===== src/rtl/celement_mg_sync_pkg.sv =====
// Shared definitions for the two-source merge with round-robin arbitration.
package celement_mg_sync_pkg;

   typedef enum logic [1:0] {
      IDLE    = 2'd0,
      FWD     = 2'd1,
      ACKED   = 2'd2,
      RELEASE = 2'd3
   } state_e;

   localparam logic SRC_A = 1'b0;
   localparam logic SRC_B = 1'b1;

   // Pick the source to grant: a lone requester wins, a tie goes to the one not served last.
   function automatic logic arb_pick(input logic sa, input logic sb, input logic last);
      if (sa && sb) begin
         return ~last;
      end
      if (sb) begin
         return SRC_B;
      end
      return SRC_A;
   endfunction

endpackage


===== src/rtl/celement_mg_sync_if.sv =====
// Handshake bundle between the two sources, the merge block and the sink.
interface celement_mg_sync_if;

   logic SENDINA;
   logic SENDINB;
   logic ACKOUTA;
   logic ACKOUTB;
   logic SENDOUT;
   logic ACKIN;
   logic BROUT;
   logic CP;
   logic ERR;

   // Environment side: sources and sink.
   modport master (
      output SENDINA, SENDINB, ACKIN,
      input  ACKOUTA, ACKOUTB, SENDOUT, BROUT, CP, ERR
   );

   // Merge block side.
   modport slave (
      input  SENDINA, SENDINB, ACKIN,
      output ACKOUTA, ACKOUTB, SENDOUT, BROUT, CP, ERR
   );

endinterface


===== src/rtl/celement_mg_sync_sync2.sv =====
// Two-flop synchronizer for one asynchronous control line, clears to 0 on reset.
module sync2 (
   input  logic clk,
   input  logic rst_n,
   input  logic d,
   output logic q
);

   logic meta_q, meta_d;
   logic sync_q, sync_d;

   // Next values: shift the input through the two stages.
   always_comb begin
      meta_d = d;
      sync_d = meta_q;
   end

   // Synchronizer stages with asynchronous clear.
   always_ff @(posedge clk or negedge rst_n) begin
      if (!rst_n) begin
         meta_q <= 1'b0;
         sync_q <= 1'b0;
      end else begin
         meta_q <= meta_d;
         sync_q <= sync_d;
      end
   end

   assign q = sync_q;

endmodule


===== src/rtl/celement_mg_sync.sv =====
// Synchronous merge of two 4-phase requesters onto one sink, round-robin on ties.
module celement_mg_sync
   import celement_mg_sync_pkg::*;
(
   input logic               CLK,
   input logic               RESETN,
   celement_mg_sync_if.slave bus
);

   logic   sa, sb, ak;
   logic   sel_send;

   state_e state_q, state_d;
   logic   sel_q, sel_d;
   logic   last_q, last_d;
   logic   sendout_q, sendout_d;
   logic   acka_q, acka_d;
   logic   ackb_q, ackb_d;
   logic   cp_q, cp_d;
   logic   err_q, err_d;

   sync2 u_sync_a (.clk(CLK), .rst_n(RESETN), .d(bus.SENDINA), .q(sa));
   sync2 u_sync_b (.clk(CLK), .rst_n(RESETN), .d(bus.SENDINB), .q(sb));
   sync2 u_sync_k (.clk(CLK), .rst_n(RESETN), .d(bus.ACKIN),   .q(ak));

   assign sel_send = (sel_q == SRC_B) ? sb : sa;

   // Handshake sequencing: grant, forward, acknowledge the source, release.
   always_comb begin
      state_d   = state_q;
      sel_d     = sel_q;
      last_d    = last_q;
      sendout_d = sendout_q;
      acka_d    = acka_q;
      ackb_d    = ackb_q;
      cp_d      = 1'b0;
      err_d     = err_q;
      case (state_q)
         IDLE: begin
            sendout_d = 1'b0;
            acka_d    = 1'b0;
            ackb_d    = 1'b0;
            // A lingering sink acknowledge holds off any new grant.
            if ((sa || sb) && !ak) begin
               sel_d     = arb_pick(sa, sb, last_q);
               last_d    = sel_d;
               sendout_d = 1'b1;
               state_d   = FWD;
            end
         end
         FWD: begin
            if (!sel_send) begin
               err_d = 1'b1;
            end
            if (ak) begin
               state_d = ACKED;
               cp_d    = 1'b1;
               acka_d  = (sel_q == SRC_A);
               ackb_d  = (sel_q == SRC_B);
            end
         end
         ACKED: begin
            // A premature sink release is flagged and otherwise ignored.
            if (!ak) begin
               err_d = 1'b1;
            end else if (!sel_send) begin
               sendout_d = 1'b0;
               state_d   = RELEASE;
            end
         end
         RELEASE: begin
            if (!ak) begin
               acka_d  = 1'b0;
               ackb_d  = 1'b0;
               state_d = IDLE;
            end
         end
         default: begin
            state_d = IDLE;
         end
      endcase
   end

   // State and registered outputs, all cleared asynchronously on reset.
   always_ff @(posedge CLK or negedge RESETN) begin
      if (!RESETN) begin
         state_q   <= IDLE;
         sel_q     <= SRC_A;
         last_q    <= SRC_B;
         sendout_q <= 1'b0;
         acka_q    <= 1'b0;
         ackb_q    <= 1'b0;
         cp_q      <= 1'b0;
         err_q     <= 1'b0;
      end else begin
         state_q   <= state_d;
         sel_q     <= sel_d;
         last_q    <= last_d;
         sendout_q <= sendout_d;
         acka_q    <= acka_d;
         ackb_q    <= ackb_d;
         cp_q      <= cp_d;
         err_q     <= err_d;
      end
   end

   assign bus.SENDOUT = sendout_q;
   assign bus.ACKOUTA = acka_q;
   assign bus.ACKOUTB = ackb_q;
   assign bus.BROUT   = sel_q;
   assign bus.CP      = cp_q;
   assign bus.ERR     = err_q;

endmodule


===== src/flat_wrapper.sv =====
// flat-port wrapper written by rule: the top's interface ports become plain ports
module celement_mg_sync_flat import celement_mg_sync_pkg::*;
  (CLK, RESETN, bus_SENDINA, bus_SENDINB, bus_ACKIN, bus_ACKOUTA, bus_ACKOUTB, bus_SENDOUT, bus_BROUT, bus_CP, bus_ERR);
  celement_mg_sync_if bus_i ();
  input logic CLK;
  input logic RESETN;
  input wire logic [$bits(bus_i.SENDINA)-1:0] bus_SENDINA;
  input wire logic [$bits(bus_i.SENDINB)-1:0] bus_SENDINB;
  input wire logic [$bits(bus_i.ACKIN)-1:0] bus_ACKIN;
  output wire logic [$bits(bus_i.ACKOUTA)-1:0] bus_ACKOUTA;
  output wire logic [$bits(bus_i.ACKOUTB)-1:0] bus_ACKOUTB;
  output wire logic [$bits(bus_i.SENDOUT)-1:0] bus_SENDOUT;
  output wire logic [$bits(bus_i.BROUT)-1:0] bus_BROUT;
  output wire logic [$bits(bus_i.CP)-1:0] bus_CP;
  output wire logic [$bits(bus_i.ERR)-1:0] bus_ERR;
  assign bus_i.SENDINA = bus_SENDINA;
  assign bus_i.SENDINB = bus_SENDINB;
  assign bus_i.ACKIN = bus_ACKIN;
  assign bus_ACKOUTA = bus_i.ACKOUTA;
  assign bus_ACKOUTB = bus_i.ACKOUTB;
  assign bus_SENDOUT = bus_i.SENDOUT;
  assign bus_BROUT = bus_i.BROUT;
  assign bus_CP = bus_i.CP;
  assign bus_ERR = bus_i.ERR;
  celement_mg_sync u_core (.CLK(CLK), .RESETN(RESETN), .bus(bus_i));
endmodule

===== config.mk =====
export PLATFORM = ihp-sg13g2
export DESIGN_NAME = celement_mg_sync_flat
export DESIGN_NICKNAME = d
export VERILOG_FILES = /design/src/rtl/celement_mg_sync_pkg.sv /design/src/rtl/celement_mg_sync_if.sv /design/src/rtl/celement_mg_sync_sync2.sv /design/src/rtl/celement_mg_sync.sv /design/src/flat_wrapper.sv
export SDC_FILE = /design/constraint.sdc
export NUM_CORES = 1
export LEC_CHECK = 0
export BUFFER_PORTS_ARGS = -buffer_cell sg13g2_buf_4
export CAP_MARGIN = 10
export CORE_AREA = 20 20 83 86
export CTS_CLUSTER_DIAMETER = 60
export DETAILED_ROUTE_END_ITERATION = 12
export DIE_AREA = 0 0 103 106
export GPL_TIMING_DRIVEN = 0
export PLACE_DENSITY_LB_ADDON = 0.12
export REMOVE_ABC_BUFFERS = 1
export SLEW_MARGIN = 10
export SYNTH_ARGS = -nofsm -noshare
export SYNTH_HDL_FRONTEND = slang
export SYNTH_HIERARCHICAL = 1
export SYNTH_SLANG_ARGS = --single-unit

===== constraint.sdc =====
create_clock -name CLK -period 0.8 [get_ports CLK]
set_input_delay 0.16 -clock CLK [delete_from_list [all_inputs] [get_ports CLK]]
set_output_delay 0.16 -clock CLK [all_outputs]
set_load 0.01 [all_outputs]

==> metrics <==
CTS Hold Bufs=0; first-pass GRT wire length=2.53 mm; Cells after DPL=61; Max Cap Viol=0; Worst path most repeated cell=mux2_1; Die Ht=106 um; Tap Cells=0; GR Overflow Total=0; Starting Density=28.5%; RSZ-0062 raised after global routing=false; f_max=1.36 GHz; Fillers=248; Final Non-Filler Cells=68; clock-pin slew on the worst setup and hold paths=0.05 ns; CTS tree=done; final setup margin=0.0652 ns; clk root buf=buf_2; CP startpoint kind=flop; Metal3 Track Usage GR=4.02%; Routed WL=1.57 mm; vias per cell=5.74; Final period util=91.8%; largest net degree at the start of global routing=9; status=finished, final reports clean; Worst Path Arrival=0.80 ns; Required @ worst endpoint=0.86 ns; row cnt=16; initial antenna violation count=0; fin crit period=0.735 ns; core footprint=0.00377 sq mm; Final setup viols=0; GR Metal4 Demand/Resource=0%; Routability Congestion=0.495; Hold Crit Class=input pin to flop; I/O Pins=11; PD cells=1610 mW/mm^2; Max FO, Critical Path=5; Slowest Stage Delay on Critical Path=0.22 ns; Max Slew Vio Count=0; DR vias=390; crit-path cells=mux2_1, mux2_1, a21oi_2; fraction of layout cells with a size suffix above 1=30.9%; Post-DRT Antenna Nets=0; #FFs+latches synth=15; vias in the first global route=426; Critical Path Sink Type=flop; Mapped Avg Cell Area=22.0 sq um; P&R area growth vs syn=20.9%; register area=742 sq um; worst-skew pair later-pin latency=0.18 ns; VDD IR max=8.32 mV; DIE WIDTH=103 um; antenna cells=0; Longest Clk Path Bufs=2; WL/cell=23.0 um; crit path kind=flop to flop; total CTS buffers=5; max-fanout violation count=0; P_leak=0.161 uW; Worst-Margin Slew=0.215 ns; drt first-iter violations=18; Global Route Metal2 Usage=5.66%; Worst Skew=0.00555 ns; final hold violation count=0; GRT busiest layer=Metal2; Final nets=74; I/O Buffers=10; Post-Synthesis Cell Area=0.00108 sq mm; setup TNS=0 ns; Syn Inst Count=49; pre-CTS WS=0.0507 ns; Slowest cell on crit path=dfrbpq_2; Seq/Total Area, Yosys=68.3%; slew margin rel.=91.4%; Initial DRT Pass Iterations=4; Total Routing Usage GR=2.36%; DRC=0; die area=0.0109 sq mm; synth warn=7; HPWL after DPL=1.13 mm; multi-input logic area=330 sq um; Cell variety after synth=14; H-tree Lvls=2; Sink Count=15
==> cells by family after synthesis <==
kind of cell	synth area share [%]
buffers and inverters	1.01
flip-flops	68.3
XOR/XNOR	1.35
AND/OR/NAND/NOR	15.3
AO/OA/AOI/OAI	8.94
multiplexers	5.06
==> Yosys cell counts <==
cell type	number	area, sq um
and2_1	1	9.07
nor2b_1	4	36.3
o21ai_1	4	36.3
a21oi_1	5	45.4
nor2_1	2	14.5
nand2b_1	3	27.2
inv_1	2	10.9
a21oi_2	1	14.5
xor2_1	1	14.5
nand2_1	1	7.26
dfrbpq_1	15	735
mux2_1	3	54.4
nand3_1	6	54.4
nor3_2	1	16.3
==> sequential cells by signal, summed over array words and instances (netlist names) <==
signal	count
u_core/state_q	2
u_core/bus.ACKOUTA	1
u_core/bus.ACKOUTB	1
u_core/bus.BROUT	1
u_core/bus.CP	1
u_core/bus.ERR	1
u_core/bus.SENDOUT	1
u_core/last_q	1
u_core/u_sync_a/meta_q	1
u_core/u_sync_a/q	1
u_core/u_sync_b/meta_q	1
u_core/u_sync_b/q	1
u_core/u_sync_k/meta_q	1
u_core/u_sync_k/q	1
==> cell type report <==
type	instances	share of cell area, %
clock buffers	5	3.49
multi-input cells	32	25.4
repair buffers	13	12.8
clock inverters	1	0.418
inverters	2	0.837
flip-flops and latches	15	57.0
==> cells in the final DEF, fill, tap and decap left out, drive strengths merged <==
master / Yosys / final
dfrbpq: 15 / 15
a21oi: 6 / 6
nor2: 2 / 2
nand3: 6 / 6
nand2: 1 / 1
nor2b: 4 / 4
buf: 0 / 18
nand2b: 3 / 3
xor2: 1 / 1
inv: 2 / 3
o21ai: 4 / 4
nor3: 1 / 1
and2: 1 / 1
mux2: 3 / 3
==> layer usage <==
layer	vias to the layer above	wire, um
Metal5	-	0
Metal4	0	20
Metal3	2	760
Metal2	169	784
Metal1	219	-
==> worst max-delay path: cells and delay by family (launching register included) <==
kind               cells  cell delay [ns]
DFF                    1             0.22
AOI/OAI and AO/OA      1             0.07
muxes                  2             0.33
==> power by group <==
group / internal, uW / switching [uW] / total (uW)
clock: 127 / 165 / 293
combinational: 239 / 167 / 406
sequential: 1260 / 130 / 1390
==> repair_timing <==
item                       in CTS  in global routing
gates resized for setup         0                  4
setup buffers                   0                  1
setup endpoints to repair       0                  3
==> worst paths after layout <==
path / from / endpoint / slack [ns] / cells past startpoint
min reg2reg: u_core/u_sync_a/meta_q / u_core/u_sync_a/q / 0.20 / 0
min in group asynchronous: RESETN / u_core/state_q[0] / 0.38 / 2
max in group asynchronous: RESETN / u_core/u_sync_a/meta_q / 0.38 / 2
max reg2reg: u_core/bus.BROUT / u_core/state_q[0] / 0.07 / 3
max: u_core/bus.BROUT / u_core/state_q[0] / 0.07 / 3
min: bus_ACKIN / u_core/u_sync_k/meta_q / 0.06 / 1
==> per-stage QoR <==
| step | cell area [sq um] | hold slack, ns | utilization (%) | power, uW |
|---|---|---|---|---|
| final | 1300 | 0.0574 | 34.5 | 2090 |
| after global routing | 1300 | 0.0330 | 34.5 | 2210 |
| after CTS | 1290 | 0.0496 | 34.1 | 2100 |
| after detailed placement | 1240 | 0.184 | 32.7 | 1800 |
| after global placement | 1220 | 0.184 | 32.4 | 1800 |
| after floorplan | 1080 | 0.184 | - | 1600 |
(Power assumes the default switching activity.)
